[config.mk]
export PLATFORM = ihp-sg13g2
export DESIGN_NAME = instr_fetch
export DESIGN_NICKNAME = d
export VERILOG_FILES = /design/src/rtl/ifetch_pkg.sv /design/src/rtl/ifetch_fifo.sv /design/src/rtl/instr_fetch.sv
export SDC_FILE = /design/constraint.sdc
export NUM_CORES = 1
export LEC_CHECK = 0
export BUFFER_PORTS_ARGS = -buffer_cell sg13g2_buf_2
export CAP_MARGIN = 20
export CORE_ASPECT_RATIO = 0.75
export CORE_MARGIN = 20
export CORE_UTILIZATION = 51
export DETAILED_ROUTE_END_ITERATION = 12
export GPL_TIMING_DRIVEN = 0
export PLACE_DENSITY = 0.78
export SYNTH_ARGS = -nofsm -noshare
export SYNTH_HDL_FRONTEND = slang
export SYNTH_SLANG_ARGS = --single-unit
[constraint.sdc]
create_clock -name clk -period 1.3 [get_ports clk]
set_input_delay 0.13 -clock clk [delete_from_list [all_inputs] [get_ports clk]]
set_output_delay 0.13 -clock clk [all_outputs]
set_load 0.02 [all_outputs]
[src/rtl/ifetch_pkg.sv]
// Shared types and constants for the instruction fetch stage.
package ifetch_pkg;

  typedef enum logic [1:0] {
    IDLE = 2'd0,
    REQ  = 2'd1,
    WAIT = 2'd2,
    DROP = 2'd3
  } ifetch_state_e;

  localparam int PC_STEP    = 4;
  localparam int FIFO_DEPTH = 2;

  // True when the two low PC bits describe a word boundary.
  function automatic logic word_aligned(input logic [1:0] lo);
    return (lo == 2'b00);
  endfunction

endpackage

[src/rtl/ifetch_fifo.sv]
// Two-entry FIFO of fetched {PC, IR(, adel)} entries; head is a register so
// downstream sees only flopped values. clear drops everything synchronously.
module ifetch_fifo
  import ifetch_pkg::*;
#(
  parameter int WIDTH = 64
) (
  input  logic             clk,
  input  logic             rst,
  input  logic             clear,
  input  logic             push,
  input  logic             pop,
  input  logic [WIDTH-1:0] push_data,
  output logic [WIDTH-1:0] head_data,
  output logic             head_valid,
  output logic [1:0]       count
);

  logic [WIDTH-1:0] entry0_r, entry1_r, entry0_nxt_s, entry1_nxt_s;
  logic [1:0]       count_r, count_nxt_s;
  logic             valid_r, do_push_s, do_pop_s;

  // Next-state of the two slots; slot 0 is always the head.
  always_comb begin
    do_push_s    = push && ((count_r < 2'(FIFO_DEPTH)) || pop);
    do_pop_s     = pop && (count_r != 2'd0);
    entry0_nxt_s = entry0_r;
    entry1_nxt_s = entry1_r;
    count_nxt_s  = count_r;
    case ({do_push_s, do_pop_s})
      2'b10: begin
        if (count_r == 2'd0) begin
          entry0_nxt_s = push_data;
        end else begin
          entry1_nxt_s = push_data;
        end
        count_nxt_s = count_r + 2'd1;
      end
      2'b01: begin
        entry0_nxt_s = entry1_r;
        count_nxt_s  = count_r - 2'd1;
      end
      2'b11: begin
        if (count_r == 2'd1) begin
          entry0_nxt_s = push_data;
        end else begin
          entry0_nxt_s = entry1_r;
          entry1_nxt_s = push_data;
        end
      end
      default: count_nxt_s = count_r;
    endcase
  end

  // Slot, count and head-valid registers.
  always_ff @(posedge clk) begin
    if (rst || clear) begin
      entry0_r <= {WIDTH{1'b0}};
      entry1_r <= {WIDTH{1'b0}};
      count_r  <= 2'd0;
      valid_r  <= 1'b0;
    end else begin
      entry0_r <= entry0_nxt_s;
      entry1_r <= entry1_nxt_s;
      count_r  <= count_nxt_s;
      valid_r  <= (count_nxt_s != 2'd0);
    end
  end

  assign head_data  = entry0_r;
  assign head_valid = valid_r;
  assign count      = count_r;

endmodule

[src/rtl/instr_fetch.sv]
// MIPS IF stage: PC register, single-outstanding imem fetch FSM and credit logic.
// Optional IFETCH_ALIGN_CHECK_EN adds adel_out and halts fetch on a misaligned PC.
module instr_fetch
  import ifetch_pkg::*;
#(
  parameter int                 PC_BITS  = 32,
  parameter int                 IR_BITS  = 32,
  parameter logic [PC_BITS-1:0] RESET_PC = 32'h0000_0000
) (
  input  logic               clk,
  input  logic               rst,
  input  logic               redirect,
  input  logic [PC_BITS-1:0] redirect_pc,
  output logic               imem_req,
  output logic [PC_BITS-1:0] imem_addr,
  input  logic               imem_ready,
  input  logic               imem_rvalid,
  input  logic [IR_BITS-1:0] imem_rdata,
  input  logic               id_ready,
  output logic [PC_BITS-1:0] pc_out,
  output logic [IR_BITS-1:0] ir_out,
  output logic               valid_out
`ifdef IFETCH_ALIGN_CHECK_EN
  , output logic             adel_out
`endif
);

`ifdef IFETCH_ALIGN_CHECK_EN
  localparam int ENTRY_BITS = PC_BITS + IR_BITS + 1;
`else
  localparam int ENTRY_BITS = PC_BITS + IR_BITS;
`endif

  ifetch_state_e      state_r, state_nxt_s;
  logic [PC_BITS-1:0] fetch_pc_r, fetch_pc_nxt_s, issued_pc_r, issued_pc_nxt_s;
  logic [PC_BITS-1:0] imem_addr_r, push_pc_s;
  logic [IR_BITS-1:0] push_ir_s;
  logic               imem_req_r, req_nxt_s, halted_r, halted_nxt_s;
  logic               accept_s, pop_s, push_s, clear_s, aligned_nxt_s;
  logic [1:0]         count_s, count_nxt_s;
  logic [ENTRY_BITS-1:0] push_data_s, head_s;
  logic               head_valid_s;
`ifdef IFETCH_ALIGN_CHECK_EN
  logic               push_adel_s;
`endif

  // FSM next state, PC update, FIFO push/clear and the credit check for the next request.
  always_comb begin
    state_nxt_s     = state_r;
    fetch_pc_nxt_s  = fetch_pc_r;
    issued_pc_nxt_s = issued_pc_r;
    halted_nxt_s    = halted_r;
    push_s          = 1'b0;
    push_pc_s       = issued_pc_r;
    push_ir_s       = imem_rdata;
    clear_s         = 1'b0;
`ifdef IFETCH_ALIGN_CHECK_EN
    push_adel_s     = 1'b0;
`endif
    accept_s = imem_req_r & imem_ready;
    pop_s    = head_valid_s & id_ready;
    if (redirect) begin
      clear_s        = 1'b1;
      fetch_pc_nxt_s = redirect_pc;
      halted_nxt_s   = 1'b0;
      // An accepted or still-pending request must have its response swallowed.
      case (state_r)
        REQ:        state_nxt_s = accept_s ? DROP : REQ;
        WAIT, DROP: state_nxt_s = imem_rvalid ? REQ : DROP;
        default:    state_nxt_s = REQ;
      endcase
    end else begin
      case (state_r)
        IDLE: state_nxt_s = REQ;
        REQ: begin
          if (accept_s) begin
            issued_pc_nxt_s = fetch_pc_r;
            fetch_pc_nxt_s  = fetch_pc_r + PC_BITS'(PC_STEP);
            state_nxt_s     = WAIT;
          end
`ifdef IFETCH_ALIGN_CHECK_EN
          else if (!halted_r && !word_aligned(fetch_pc_r[1:0]) &&
                   (count_s < 2'(FIFO_DEPTH))) begin
            push_s       = 1'b1;
            push_pc_s    = fetch_pc_r;
            push_ir_s    = {IR_BITS{1'b0}};
            push_adel_s  = 1'b1;
            halted_nxt_s = 1'b1;
          end
`endif
          else begin
            state_nxt_s = REQ;
          end
        end
        WAIT: begin
          if (imem_rvalid) begin
            push_s      = 1'b1;
            state_nxt_s = REQ;
          end else begin
            state_nxt_s = WAIT;
          end
        end
        DROP: state_nxt_s = imem_rvalid ? REQ : DROP;
        default: state_nxt_s = IDLE;
      endcase
    end
`ifdef IFETCH_ALIGN_CHECK_EN
    aligned_nxt_s = word_aligned(fetch_pc_nxt_s[1:0]);
    push_data_s   = {push_pc_s, push_ir_s, push_adel_s};
`else
    fetch_pc_nxt_s[1:0] = 2'b00;
    aligned_nxt_s       = 1'b1;
    push_data_s         = {push_pc_s, push_ir_s};
`endif
    count_nxt_s = clear_s ? 2'd0 : (count_s + {1'b0, push_s} - {1'b0, pop_s});
    req_nxt_s   = (state_nxt_s == REQ) && (count_nxt_s < 2'(FIFO_DEPTH)) &&
                  !halted_nxt_s && aligned_nxt_s;
  end

  // State, PC and registered memory-request outputs.
  always_ff @(posedge clk) begin
    if (rst) begin
      state_r     <= IDLE;
      fetch_pc_r  <= RESET_PC;
      issued_pc_r <= {PC_BITS{1'b0}};
      halted_r    <= 1'b0;
      imem_req_r  <= 1'b0;
      imem_addr_r <= RESET_PC;
    end else begin
      state_r     <= state_nxt_s;
      fetch_pc_r  <= fetch_pc_nxt_s;
      issued_pc_r <= issued_pc_nxt_s;
      halted_r    <= halted_nxt_s;
      imem_req_r  <= req_nxt_s;
      imem_addr_r <= fetch_pc_nxt_s;
    end
  end

  ifetch_fifo #(.WIDTH(ENTRY_BITS)) u_fifo (
    .clk        (clk),
    .rst        (rst),
    .clear      (clear_s),
    .push       (push_s),
    .pop        (pop_s),
    .push_data  (push_data_s),
    .head_data  (head_s),
    .head_valid (head_valid_s),
    .count      (count_s)
  );

  assign imem_req  = imem_req_r;
  assign imem_addr = imem_addr_r;
  assign valid_out = head_valid_s;
  assign pc_out    = head_s[ENTRY_BITS-1 -: PC_BITS];
  assign ir_out    = head_s[ENTRY_BITS-PC_BITS-1 -: IR_BITS];
`ifdef IFETCH_ALIGN_CHECK_EN
  assign adel_out  = head_s[0];
`endif

endmodule

After elaboration in Yosys (flattened, before gate mapping)
Index checks and enable logic that the tools add are counted.
{"block": "word_totals", "reg_bits": 199, "in_bits": 70, "output_inout_bits": 98, "wordCells": 74}
{"block": "op_classes", "addsub": 5, "order_cmp": 2, "eq_ne": 11, "muxes": 23, "bitwise": 3, "n_reduce_logical": 20}
{"operator": "$mux W64", "n": 4}
{"operator": "$pmux W64 S3", "n": 1}
{"operator": "$pmux W64 S2", "n": 1}
{"operator": "$mux W32", "n": 3}
{"operator": "$add A32 B3 Y32 const B", "n": 1}
{"operator": "$mux W2", "n": 6}
{"operator": "$reduce_bool A2 Y1", "n": 5}
{"operator": "$eq A2 B1 Y1 const B", "n": 4}
{"operator": "$eq A2 B2 Y1 const B", "n": 4}
{"operator": "$pmux W2 S2", "n": 2}
{"operator": "$pmux W2 S4", "n": 1}
{"operator": "$reduce_and A3 Y1", "n": 2}
{"operator": "$mux W1", "n": 5}
{"operator": "$logic_and A1 B1 Y1", "n": 4}
{"operator": "$logic_not A2 Y1", "n": 2}
{"operator": "$lt A2 B2 Y1 const B", "n": 2}
{"operator": "$ne A2 B2 Y1 const B", "n": 2}
{"operator": "$reduce_and A2 Y1", "n": 2}
{"operator": "$reduce_bool A3 Y1", "n": 1}
{"operator": "$add A2 B1 Y2", "n": 1}
{"operator": "$add A2 B1 Y2 const B", "n": 1}
{"operator": "$and A1 B1 Y1", "n": 2}
{"operator": "$logic_or A1 B1 Y1", "n": 2}
{"operator": "$ne A2 B1 Y1 const B", "n": 1}
{"operator": "other kinds (5)", "n": 5}

Longest topological paths before layout
Gate-level depths: netlist (run 1).
{"block": "depth", "depth_word": 9, "mapped_depth": 8, "depth_no_buf": 5}

Hierarchy
A second synthesis (run 1) with hierarchy kept.
{"block": "unflattened", "hier_cells": 1347, "hier_area_um2": 21535.0}
{"module": "ifetch_fifo", "instances": 1, "cells_each": 969, "area_per_inst_um2": 15514.9, "seq_area_each_um2": 6417.5}
{"module": "instr_fetch", "instances": 1, "cells_each": 378, "area_per_inst_um2": 6020.1, "seq_area_each_um2": 3135.3}

Worst setup path before layout (run 1)
No wires, ideal clock.
{"block": "synth_timing", "path_kind": "register to register", "from": "reg imem_addr[11] (netlist name)", "to": "reg imem_addr_r[25], in the netlist imem_addr[25]", "setup_time_ns": 0.129, "arrival_ns": 1.169, "required_time_ns": 1.171, "path_slack_ns": 0.001, "stages_incl_launch_ff": 8, "n_path_buf": 2, "synth_period_minus_slack_ns": 1.299, "cell_sequence": "dfrbpq_1 > nand4_1 > or2_1 > buf_8 > nor4_2 > buf_8 > and4_1 > nor4_2"}
{"item": "end signal, assigned", "line_no": "instr_fetch.sv:135", "source": "imem_addr_r <= fetch_pc_nxt_s;"}
{"item": "end, declared", "line_no": "instr_fetch.sv:36", "source": "logic [PC_BITS-1:0] imem_addr_r, push_pc_s;"}

==> impl_summary.txt, run 1 <==
----------------------------------------------------
[Run status]
  Status ... finished with violations
  Violations in the final reports ... max-fanout violations, negative setup slack

[Power]
  Pwr Density ... slightly below 600 nW/um2
  Worst VDD drop ... 11800 uV
  Leakage power ... 729 nW

[STA]
  Time the worst path needs with I/O delays and setup ... 1.38 ns
  RSZ-0062 raised after global routing ... true
  Worst clock skew ... slightly below 0.01 ns
  Setup violators final ... 8
  Worst path setup slack after routing ... -0.0841 ns
  Minimum hold slack ... 0.0489 ns
  Number of max-fanout violations in the final report ... 1
  Share of the clock period used by the worst path after layout ... 106%
  FMAX ... 0.722 GHz
  Actual transition at the worst max-transition pin ... 0.250 ns
  Worst relative slew slack ... between 90% and 100%
  Final Hold Violating Endpoints ... 0
  Final Max Tran Viols ... 0

[Setup path]
  Start of the worst register-to-register path ... imem_addr[13]
  Class of the most critical setup path ... flop to flop
  Sum of buffers and inverters on the critical path ... 3
  Critical Path AT ... between 1.5 and 2 ns
  End of the worst register-to-register path ... imem_addr[27]
  Timing startpoint of the critical path ... imem_addr[13]
  Kind of end point of the critical path ... flop
  Cell Chain, Critical Path ... nand4_1 > or2_1 > buf_8 > nor4_2 > buf_8 > buf_8 > a21oi_2 > a221oi_1
  Critical path peak fanout ... 4
  Most common cell on crit path ... buf_8
  Largest stage delay on the critical path ... 0.23 ns
  Slowest-stage cell, CP ... dfrbpq_1
  Top Family by Delay on Critical Path ... simple AND/OR/NAND/NOR gates
  Critical path data required time ... approximately 1.5 ns
  Startpoint Class ... flop
  Setup slack on the worst flop-to-flop path ... -0.08 ns
  Cell count of the worst reg-to-reg path ... 8
  Critical Path Sink ... imem_addr[27]
  Count of cell instances traversed by the critical path ... 8

[Final layout]
  Area growth from synthesis to layout ... 38.6%
  Post-layout util ... around 74%
  Layout cell share with drive strength beyond 1 ... between 20% and 30%
  Filler instances ... 1446
  Net count, final ... 1726
  ANT cells ... 0
  Design area ... 24400 um2

[Die]
  Std-Cell Core Area ... roughly 33000 um2
  Top Ports ... 168
  Die W ... 255 um
  Starting utilization of the core area ... 53.1%
  DIE AREA ... 51200 um2
  Chip height ... 201 um
  Well-Tap Cells ... 0
  Cell Rows ... between 40 and 50

[Clock tree]
  Clock transition at the registers of the reported paths ... 0.03 ns
  Worst skew pair latency ... approximately 0.38 ns
  Root buffer cell ... buf_8
  CTS tree ... built
  CTS max path bufs ... 3
  Num Clock Sinks ... 191
  TritonCTS buffer count ... 49
  H-tree level count ... 5

[Placement]
  Routability congestion estimate from global placement ... 0.530
  Place WS ... -0.558 ns
  Input/output buffers ... around 160
  Half-perimeter wire length after placement ... 30.7 mm
  Cell area after placement ... 21000 um2

[Logic synthesis]
  Synth Register Bits ... 191
  Synth unique cells ... 37
  Synth Instances ... roughly 1100
  Commonest cells in the synthesized netlist ... nand2_1, dfrbpq_1, a21oi_1
  Number of warnings issued by yosys ... 1
  Area of the mapped netlist ... 17600 um2
  Dominant cell by count in the synthesized netlist ... nand2_1
  Proportion of netlist area held by the largest area contributor ... a little over half
  Cell type with the highest aggregate area in the netlist ... dfrbpq_1
  Post-Syn Area per Cell ... 16.1 um2
  Leading cell types by total area after synthesis ... dfrbpq_1, a21oi_1, nand2_1
  Part of the Yosys area used for sequential elements ... 53.1%
  Main flop type after synthesis ... dfrbpq_1

[Route]
  Max layer used ... Metal4
  Metal3 wirelength from detailed routing ... roughly 18 mm
  Wire length on Metal2 ... 22.5 mm
  Post-DR wirelength/cell ... 25.5 um
  Total wire length after detailed routing ... 42.3 mm
  DR vias ... 8980
  Count of TritonRoute iterations in the first routing pass ... 5
  Routed wl Metal4 ... 1.71 mm
  Detailed router's first-iteration violation count ... 692
  Via-to-Cell Ratio ... 5.43
  Post-route antenna net violation count ... 0
  Number of remaining DRC errors ... 0

[Global route]
  Overall fraction of global-route tracks in use ... 10.7%
  Largest net degree at the start of global routing ... 17
  Initial antenna violation count ... 0
  Overflow after GRT ... 0
  Wire length of the first global-routing pass ... 63.5 mm
  Number of global-route vias before repair ... 9099

[Flow run]
  Max cap viols ... 0

[Worst hold path]
  Class of the most critical hold timing path ... input port to flop

----------------------------------------------------
repair_timing:
item,4_1_cts,5_1_grt
endpoints found under the hold margin,67,0
pin swaps,15,16
setup buffers,17,16
setup endpoints to repair,150,150
hold buffers,61,0
resized for setup,92,56
kinds of logic after synthesis:
| family | synth area share (%) |
|---|---|
| muxes | 6.90 |
| buffers and inverters | 8.76 |
| xor gates and xnor gates | 1.48 |
| other | 0.0824 |
| and+or+nand+nor | 15.2 |
| AOI/OAI and AO/OA | 14.5 |
| DFF | 53.1 |
power by group:
group          total, W  switching, W  internal (W)
Combinational  0.000755      0.000423      0.000332
Sequential      0.00812     0.0000624       0.00806
Clock           0.00550       0.00185       0.00365
worst min-delay path by stage:
| stage | startpoint | endpoint | slack (ns) | cells past startpoint |
|---|---|---|---|---|
| 4_1_cts | imem_rvalid | state_r[1] | 0.01 | 3 |
| 6_report | imem_rvalid | state_r[1] | 0.05 | 3 |
| 2_1_floorplan | redirect_pc[30] | imem_addr[30] | 0.23 | 2 |
| 3_5_place_dp | halted_r | halted_r | 0.26 | 1 |
| 5_1_grt | imem_rvalid | state_r[1] | 0.02 | 3 |
| 3_3_place_gp | halted_r | halted_r | 0.26 | 1 |
registers in the layout, indices dropped and copies added, names as in the netlist:
name               flops
halted_r               1
imem_req               1
imem_addr             30
issued_pc_r           30
u_fifo.count           2
state_r                2
u_fifo.head_data      62
u_fifo.entry1_r       62
u_fifo.head_valid      1
per-stage QoR:
stage	power [W]	setup TNS, ns	instances
2_1_floorplan	0.00850	0	1288
3_3_place_gp	0.00872	-10.92	1447
3_5_place_dp	0.00876	-46.99	1517
4_1_cts	0.0144	-0.258	1641
5_1_grt	0.0147	-1.10	1655
6_report	0.0144	-0.410	1655
cell usage in the layout (no fill, tap or decap), types with 14 or more instances in the layout:
| master | instances |
|---|---|
| dfrbpq_1 | 178 |
| buf_2 | 199 |
| a21oi_2 | 16 |
| buf_4 | 18 |
| dlygate4sd3_1 | 61 |
| tiehi | 191 |
| buf_1 | 95 |
| inv_1 | 136 |
| buf_16 | 17 |
| a21oi_1 | 170 |
| xnor2_1 | 14 |
| mux2_1 | 67 |
| nand2_1 | 214 |
| buf_8 | 64 |
| o21ai_1 | 85 |
layer usage:
| layer | GRT usage [%] | vias up |
|---|---|---|
| Metal1 | - | 4659 |
| Metal2 | 27.2 | 4039 |
| Metal3 | 16.7 | 282 |
| Metal4 | 0.270 | 0 |
| Metal5 | 0 | - |
worst register-to-register path: stages (launching register included):
cell and delay [ns]:
dfrbpq_1 0.23, nand4_1 0.16, or2_1 0.16, buf_8 0.09, nor4_2 0.19, buf_8 0.14, buf_8 0.07, a21oi_2 0.06
a221oi_1 0.13
layout make-up:
cell class / count / area [um2] / area share [%]
Clock inverter: 1 / 5.44 / 0.0223
Sequential cell: 191 / 9380 / 38.4
Clock buffer: 49 / 1500 / 6.16
Buffer: 82 / 882 / 3.61
Timing Repair Buffer: 323 / 3650 / 14.9
Inverter: 135 / 735 / 3.01
Tie cell: 195 / 1420 / 5.80
Multi-Input combinational cell: 679 / 6850 / 28.0
No activity file was read; power rests on OpenSTA's default activity.
==> inputs of run 2 (changes only) <==
--- a/config.mk
+++ b/config.mk
@@ -12,7 +12,8 @@
 export CORE_UTILIZATION = 51
 export DETAILED_ROUTE_END_ITERATION = 12
 export GPL_TIMING_DRIVEN = 0
-export PLACE_DENSITY = 0.78
+export PLACE_DENSITY = 0.76
 export SYNTH_ARGS = -nofsm -noshare
 export SYNTH_HDL_FRONTEND = slang
+export SYNTH_HIERARCHICAL = 1
 export SYNTH_SLANG_ARGS = --single-unit
==> constraint.sdc (replaced) <==
create_clock -name clk -period 1.3 [get_ports clk]
set_input_delay 0.26 -clock clk [delete_from_list [all_inputs] [get_ports clk]]
set_output_delay 0.26 -clock clk [all_outputs]
set_load 0.02 [all_outputs]
==> run 2 against run 1 <==
Compared with the run above: the run still ends with max-fanout violations, negative setup slack unresolved; clock power increased by 2%; fmax fell by 1.7%; global-route usage is 1.9 points higher; non-clock buffer count grew 69; sequential power grew 2%; hold slack better by 0.012 ns; critical path type is now input port to flop; critical endpoint is now u_fifo/head_data[26]; largest cell class is now multi-input gates; highest routed layer is now Metal5.
==> impl_summary.txt, run 2 <==
----------------------------------------------------
[Run status]
  Status ... finished with violations
  Violations in the final reports ... max-fanout violations, negative setup slack

[Clock tree]
  CTS max path bufs ... 3 (unchanged)
  TritonCTS buffer count ... 49 (unchanged)
  Worst skew pair latency ... 0.38 ns (about the same)
  CTS tree ... built
  H-tree level count ... 5 (unchanged)
  Root buffer cell ... buf_8
  Num Clock Sinks ... 195 (+2.1%)
  Hold buffer count at cts ... 0 (-100%)
  Clock transition at the registers of the reported paths ... 0.03 ns (about the same)

[Power]
  Pwr Density ... 488 nW/um2 (-17%)
  Leakage power ... 964 nW (+32%)
  Worst VDD drop ... 7970 uV (-32%)
  Design Power ... 0.0147 W (+2.0%)

[Logic synthesis]
  Proportion of netlist area held by the largest area contributor ... 44.4% (-8.8 points)
  Post-Syn Area per Cell ... 16.0 um2 (-0.59%)
  Number of warnings issued by yosys ... 4 (+3)
  Area of the mapped netlist ... 21500 um2 (+22%)
  Multiplexer share of the synthesized area ... 5.64% (-1.3 points)
  Cell type with the highest aggregate area in the netlist ... dfrbpq_1
  Xor and xnor fraction of the mapped netlist area ... 1.69% (+0.20 points)
  Largest family of logic cells by synthesized area ... simple AND/OR/NAND/NOR gates
  Synth Instances ... 1347 (+23%)
  Post-synthesis share of cell area spent on and, or, nand and nor gates ... 28.2% (+13 points)
  Synth unique cells ... 37 (unchanged)
  Commonest cells in the synthesized netlist ... dfrbpq_1, o21ai_1, and2_1
  Main flop type after synthesis ... dfrbpq_1
  Dominant cell by count in the synthesized netlist ... dfrbpq_1
  Area fraction in compound gates after synthesis ... 12.2% (-2.3 points)
  Leading cell types by total area after synthesis ... dfrbpq_1, o21ai_1, and2_1
  Part of the Yosys area used for sequential elements ... 44.4% (-8.8 points)
  Synth Register Bits ... 195 (+2.1%)

[Setup path]
  Kind of end point of the critical path ... flop
  Sum of buffers and inverters on the critical path ... 9 (+6)
  Slowest-stage cell, CP ... o21ai_1
  Start of the worst register-to-register path ... state_r[0]
  Critical path peak fanout ... 8 (+4)
  Critical Path AT ... 1.66 ns (+0.05 ns)
  Largest stage delay on the critical path ... 0.16 ns (-0.07 ns)
  Timing startpoint of the critical path ... redirect
  Cell Chain, Critical Path ... buf_2 > buf_1 > buf_2 > nor2_2 > and2_2 > buf_8 > buf_16 > nand2b_1 > buf_8 > buf_16 > buf_16 > buf_16 > o21ai_1 > nor4_2
  Critical path data required time ... 1.55 ns (+0.02 ns)
  Top Family by Delay on Critical Path ... buffers and inverters
  Startpoint Class ... input port
  Most common cell on crit path ... buf_16
  Class of the most critical setup path ... input port to flop

[STA]
  Worst path setup slack after routing ... -0.107 ns (-0.0233 ns)
  Sum Neg Setup Slack ... -2.37 ns (-1.96 ns)
  Worst clock skew ... 0.00835 ns (-0.00147 ns)
  RSZ-0062 raised after global routing ... true
  Share of the clock period used by the worst path after layout ... 108% (+1.8 points)
  Number of max-fanout violations in the final report ... 1 (unchanged)
  Setup violators final ... 98 (+90)
  Actual transition at the worst max-transition pin ... 0.312 ns (+0.0615 ns)
  Time the worst path needs with I/O delays and setup ... 1.41 ns (+0.0233 ns)
  Final Hold Violating Endpoints ... 0 (unchanged)
  FMAX ... 0.711 GHz (-1.7%)
  Final Max Tran Viols ... 0 (unchanged)
  Worst relative slew slack ... 87.6% (-2.5 points)

[Placement]
  Routability congestion estimate from global placement ... 0.523 (-1.3%)
  Cell area after placement ... 25400 um2 (+21%)
  Half-perimeter wire length after placement ... 43.7 mm (+43%)
  Input/output buffers ... 163 (+2.5%)

[Final layout]
  Area growth from synthesis to layout ... 39.5%
  Register cell area after layout ... 9570 um2 (+2.1%)
  Post-layout util ... 72.8% (-0.75 points)
  Most common cell after layout, fill and taps aside ... buf_2
  Commonest cells after routing, fill and taps aside ... buf_2, tiehi, dfrbpq_1
  Filler instances ... 1722 (+19%)
  Net count, final ... 2005 (+16%)
  Design area ... 30000 um2 (+23%)
  ANT cells ... 0 (unchanged)
  Layout cell share with drive strength beyond 1 ... 26.9% (+5.6 points)
  Combined area of the multi-input logic cells ... 11100 um2 (+61%)

[Global route]
  Number of global-route vias before repair ... 12200 (+34%)
  Wire length of the first global-routing pass ... 88.9 mm (+40%)
  Overall fraction of global-route tracks in use ... 12.6% (+1.9 points)
  Overflow after GRT ... 0 (unchanged)
  Initial antenna violation count ... 0 (unchanged)
  Largest net degree at the start of global routing ... 17 (unchanged)

[Route]
  Number of remaining DRC errors ... 0 (unchanged)
  Count of TritonRoute iterations in the first routing pass ... 6 (+1)
  Total wire length after detailed routing ... 60.7 mm (+44%)
  Post-route antenna net violation count ... 0 (unchanged)
  DR vias ... 12300 (+37%)
  Detailed router's first-iteration violation count ... 875 (+26%)
  Via-to-Cell Ratio ... 6.34 (+17%)
  Post-DR wirelength/cell ... 31.4 um (+23%)

[Die]
  Std-Cell Core Area ... 41200 um2 (+24%)
  Top Ports ... 168 (unchanged)
  Die W ... 277 um (+8.9%)
  Chip height ... 218 um (+8.5%)
  Well-Tap Cells ... 0 (unchanged)
  DIE AREA ... 60400 um2 (+18%)
  Starting utilization of the core area ... 52.2% (-0.85 points)
  Cell Rows ... 46 (+12%)

[Flow run]
  Max cap viols ... 0 (unchanged)

[Worst hold path]
  Class of the most critical hold timing path ... input port to flop
  Hold_sp ... redirect_pc[2]

----------------------------------------------------
-- run 2: cell types whose count changed after synthesis, sizes merged, moves of 62 or more --
cell    previous run  this run
nand2            216        83
o21ai             85       156
nand2b             4        71
a21oi            186       124
and2               7       138
or4                2        64
inv              135        11
-- run 2: kinds of logic (layout without fill, tap and decap cells) --
| kind of cell | Yosys count | in the layout |
|---|---|---|
| xor+xnor | 25 | 25 |
| flops | 195 | 195 |
| mux | 67 | 67 |
| compound gates | 287 | 287 |
| buf+inv | 146 | 537 |
| simple gates | 624 | 624 |
| other cells | 3 | 201 |
-- run 2: what timing repair did --
item,in CTS,in global routing
setup buffers,17,32
endpoints found under the setup margin,169,164
gates cloned,0,0
gates resized for setup,257,123
pin swaps,86,97
-- run 2: path summary, 6_finish.rpt --
kind	endpoint	slack [ns]	cells after the start
worst max register to register	u_fifo/head_data[26]	-0.09	11
worst min-delay path	imem_addr[2]	0.06	3
worst min register to register	halted_r	0.29	2
worst max-delay path	u_fifo/head_data[26]	-0.11	14
-- run 2: layer usage --
layer	wire length, um	up-vias	GRT usage (%)
Metal5	126	-	0.0398
Metal4	4360	21	0.890
Metal3	26800	666	20.7
Metal2	29400	5704	29.7
Metal1	-	5877	-
-- run 2: where the power goes --
group / internal, W / total [W] / switching [W]
combinational: 0.000285 / 0.000750 / 0.000465
sequential: 0.00822 / 0.00829 / 0.0000693
clock: 0.00366 / 0.00562 / 0.00196
-- run 2: cell type report --
class / count / share of cell area (%)
repair buffers: 344 / 14.7
inverters: 11 / 0.205
clock buffers: 49 / 5.01
clock inverters: 3 / 0.0544
multi-input cells: 1003 / 36.8
flip-flops and latches: 195 / 31.9
plain buffers: 130 / 6.46
tie cells: 201 / 4.86
-- run 2: worst register-to-register path: stages (launching register included) --
cell      delay, ns
dfrbpq_2       0.20
nor2_2         0.10
and2_2         0.14
buf_8          0.08
buf_16         0.07
nand2b_1       0.08
buf_8          0.10
buf_16         0.09
buf_16         0.08
buf_16         0.08
o21ai_1        0.16
nor4_2         0.09
-- run 2: through the flow --
stage	hold WS (ns)	std cells	setup WS, ns
3_5_place_dp	0.279	1840	-1.21
6_report	0.0609	1936	-0.107
5_1_grt	0.0286	1936	-0.129
2_1_floorplan	0.259	1545	0.0102
3_3_place_gp	0.272	1708	-0.414
4_1_cts	0.0337	1908	-0.0461
==> inputs of run 3 (changes only) <==
--- a/config.mk
+++ b/config.mk
@@ -13,6 +13,7 @@
 export DETAILED_ROUTE_END_ITERATION = 12
 export GPL_TIMING_DRIVEN = 0
 export PLACE_DENSITY = 0.76
+export SKIP_CTS_REPAIR_TIMING = 1
 export SYNTH_ARGS = -nofsm -noshare
 export SYNTH_HDL_FRONTEND = slang
 export SYNTH_HIERARCHICAL = 1
==> run 3 against run 2 <==
Compared with the run above: the run still ends with max-fanout violations, negative setup slack unresolved; via count down 2.2%; combinational power fell by 2%; fmax up 0.24%; register-to-register slack about the same; highest routed layer unchanged; non-clock buffer count is 10 lower; power is 0.13% lower; largest power group unchanged; critical path depth decreased by 1; critical endpoint is now u_fifo/head_data[30]; count of clock-buffer cells in the layout did not move; flip-flop and latch count did not move; core utilization is 1.5 points lower; critical path type unchanged; cell count shrank 0.52%; clock power is essentially flat.
==> impl_summary.txt, run 3 (synthesized netlist as in run 2, its figures left out) <==
----------------------------------------------------
[STA]
  Worst clock skew ... 0.00689 ns (-0.00146 ns)
  RSZ-0062 raised after global routing ... true
  Share of the clock period used by the worst path after layout ... 108% (-0.25 points)
  Setup violators final ... 70 (-29%)
  Final Max Tran Viols ... 0 (unchanged)
  Actual transition at the worst max-transition pin ... 0.271 ns (-0.0404 ns)
  Minimum hold slack ... 0.0600 ns (-0.000907 ns)
  FMAX ... 0.712 GHz (+0.24%)
  Final Hold Violating Endpoints ... 0 (unchanged)
  Worst path setup slack after routing ... -0.104 ns (+0.00331 ns)
  Time the worst path needs with I/O delays and setup ... 1.40 ns (-0.00331 ns)
  Number of max-fanout violations in the final report ... 1 (unchanged)
  Worst relative slew slack ... 89.2% (+1.6 points)

[Die]
  Starting utilization of the core area ... 52.2% (unchanged)
  Well-Tap Cells ... 0 (unchanged)
  Die W ... 277 um (unchanged)
  Std-Cell Core Area ... 41200 um2 (unchanged)
  Chip height ... 218 um (unchanged)
  DIE AREA ... 60400 um2 (unchanged)
  Top Ports ... 168 (unchanged)
  Cell Rows ... 46 (unchanged)

[Clock tree]
  Root buffer cell ... buf_8
  TritonCTS buffer count ... 49 (unchanged)
  CTS max path bufs ... 3 (unchanged)
  H-tree level count ... 5 (unchanged)
  CTS tree ... built
  Num Clock Sinks ... 195 (unchanged)
  Clock transition at the registers of the reported paths ... 0.03 ns (about the same)
  Worst skew pair latency ... 0.38 ns (about the same)

[Setup path]
  Critical path data required time ... 1.56 ns (about the same)
  Timing startpoint of the critical path ... redirect
  Startpoint Class ... input port
  Largest stage delay on the critical path ... 0.16 ns (about the same)
  Most common cell on crit path ... buf_8
  Class of the most critical setup path ... input port to flop
  Critical Path Sink ... u_fifo/head_data[30]
  Sum of buffers and inverters on the critical path ... 8 (-1)
  Critical path peak fanout ... 8 (unchanged)
  Start of the worst register-to-register path ... state_r[1]
  Kind of end point of the critical path ... flop
  Cell Chain, Critical Path ... buf_2 > buf_1 > buf_2 > nor2_2 > and2_2 > buf_8 > buf_16 > nand2b_1 > buf_8 > buf_8 > buf_8 > o21ai_1 > nor4_2
  Setup slack on the worst flop-to-flop path ... -0.09 ns (about the same)
  End of the worst register-to-register path ... u_fifo/head_data[30]
  Critical Path AT ... 1.66 ns (about the same)
  Cell count of the worst reg-to-reg path ... 10 (-1)
  Slowest-stage cell, CP ... o21ai_1
  Count of cell instances traversed by the critical path ... 13 (-1)
  Top Family by Delay on Critical Path ... buffers and inverters

[Route]
  Via-to-Cell Ratio ... 6.23 (-1.7%)
  DR vias ... 12000 (-2.2%)
  Post-DR wirelength/cell ... 30.8 um (-1.9%)
  Post-route antenna net violation count ... 0 (unchanged)
  Count of TritonRoute iterations in the first routing pass ... 5 (-1)
  Detailed router's first-iteration violation count ... 922 (+5.4%)
  Number of remaining DRC errors ... 0 (unchanged)
  Total wire length after detailed routing ... 59.3 mm (-2.4%)

[Run status]
  Status ... finished with violations
  Violations in the final reports ... max-fanout violations, negative setup slack

[Final layout]
  Commonest cells after routing, fill and taps aside ... buf_2, tiehi, dfrbpq_1
  Net count, final ... 1995 (-0.50%)
  Area growth from synthesis to layout ... 36.7%
  ANT cells ... 0 (unchanged)
  Most common cell after layout, fill and taps aside ... buf_2
  Layout cell share with drive strength beyond 1 ... 25.8% (-1.1 points)

[Placement]
  Routability congestion estimate from global placement ... 0.523 (unchanged)
  Input/output buffers ... 163 (unchanged)
  Half-perimeter wire length after placement ... 43.7 mm (unchanged)

[Global route]
  Initial antenna violation count ... 0 (unchanged)
  Overflow after GRT ... 0 (unchanged)
  Largest net degree at the start of global routing ... 17 (unchanged)
  Wire length of the first global-routing pass ... 84.9 mm (-4.5%)
  Overall fraction of global-route tracks in use ... 12.0% (-0.58 points)
  Number of global-route vias before repair ... 11800 (-2.6%)

[Power]
  Part of the total power dissipated in sequential elements ... 56.6% (about the same)
  Gate power share ... 5.0% (about the same)
  Clk pwr share ... 38.4% (about the same)
  Worst VDD drop ... 10500 uV (+32%)
  Power dissipated by switching net loads ... 0.00248 W (-0.41%)
  Design Power ... 0.0146 W (-0.13%)
  Pwr Density ... 498 nW/um2 (+1.9%)
  Switching power as a share of total power ... 17.0% (-0.047 points)
  Internal power of the cells ... 0.0122 W (about the same)
  Leakage power ... 978 nW (+1.5%)

[Worst hold path]
  Class of the most critical hold timing path ... input port to flop

[Flow run]
  Max cap viols ... 0 (unchanged)

----------------------------------------------------
run 3: changes by cell type in the layout (fill, tap and decap cells not counted), sizes merged:
cell	previous run	this run
buf	523	513
run 3: cell type report:
cell class	instances	area (um2)
fillers	1819	11800
flip-flops and latches	195	9580
inverters	11	61.7
clock inverters	3	16.3
clock buffers	49	1500
repair buffers	331	3980
tie cells	201	1460
multi-input cells	1003	11000
plain buffers	133	1830
run 3: worst min-delay path, cell delays in order:
cell and delay [ns]:
buf_2 0.06, nand2_1 0.03, a21oi_1 0.05
run 3: how the worst min path moves through the flow:
stage                     depth (start not counted)           start  slack [ns]            to
final                                             3  redirect_pc[2]        0.06  imem_addr[2]
after CTS                                         3  redirect_pc[2]        0.03  imem_addr[2]
after floorplan                                   2        halted_r        0.26      halted_r
after detailed placement                          2        halted_r        0.28      halted_r
after global placement                            2        halted_r        0.27      halted_r
after global routing                              3  redirect_pc[9]        0.03  imem_addr[9]
run 3: per-layer routing:
layer   vias up  wire length, um  global-route usage [%]
Metal5        -              224                 0.00568
Metal3      617            26200                    20.2
Metal4       19             3560                   0.648
Metal2     5517            29300                    28.0
Metal1     5849                -                       -
run 3: power groups by stage:
stage          logic (W)  clock network, W  registers (W)
2_1_floorplan   0.000345                 0        0.00837
3_3_place_gp    0.000601                 0        0.00836
3_5_place_dp    0.000655                 0        0.00836
4_1_cts         0.000660           0.00563        0.00828
5_1_grt         0.000802           0.00589        0.00829
6_report        0.000734           0.00562        0.00829
run 3: per-stage QoR:
step	worst slack [ns]	cell area [um2]	util [%]	std cells	TNS [ns]
2_1_floorplan	0.0102	23000	-	1545	0
5_1_grt	-0.136	29400	71.4	1926	-6.74
6_report	-0.104	29400	71.4	1926	-2.58
4_1_cts	-0.827	26900	65.3	1892	-84.43
3_3_place_gp	-0.414	24500	59.3	1708	-46.82
3_5_place_dp	-1.21	25400	61.6	1840	-142.48
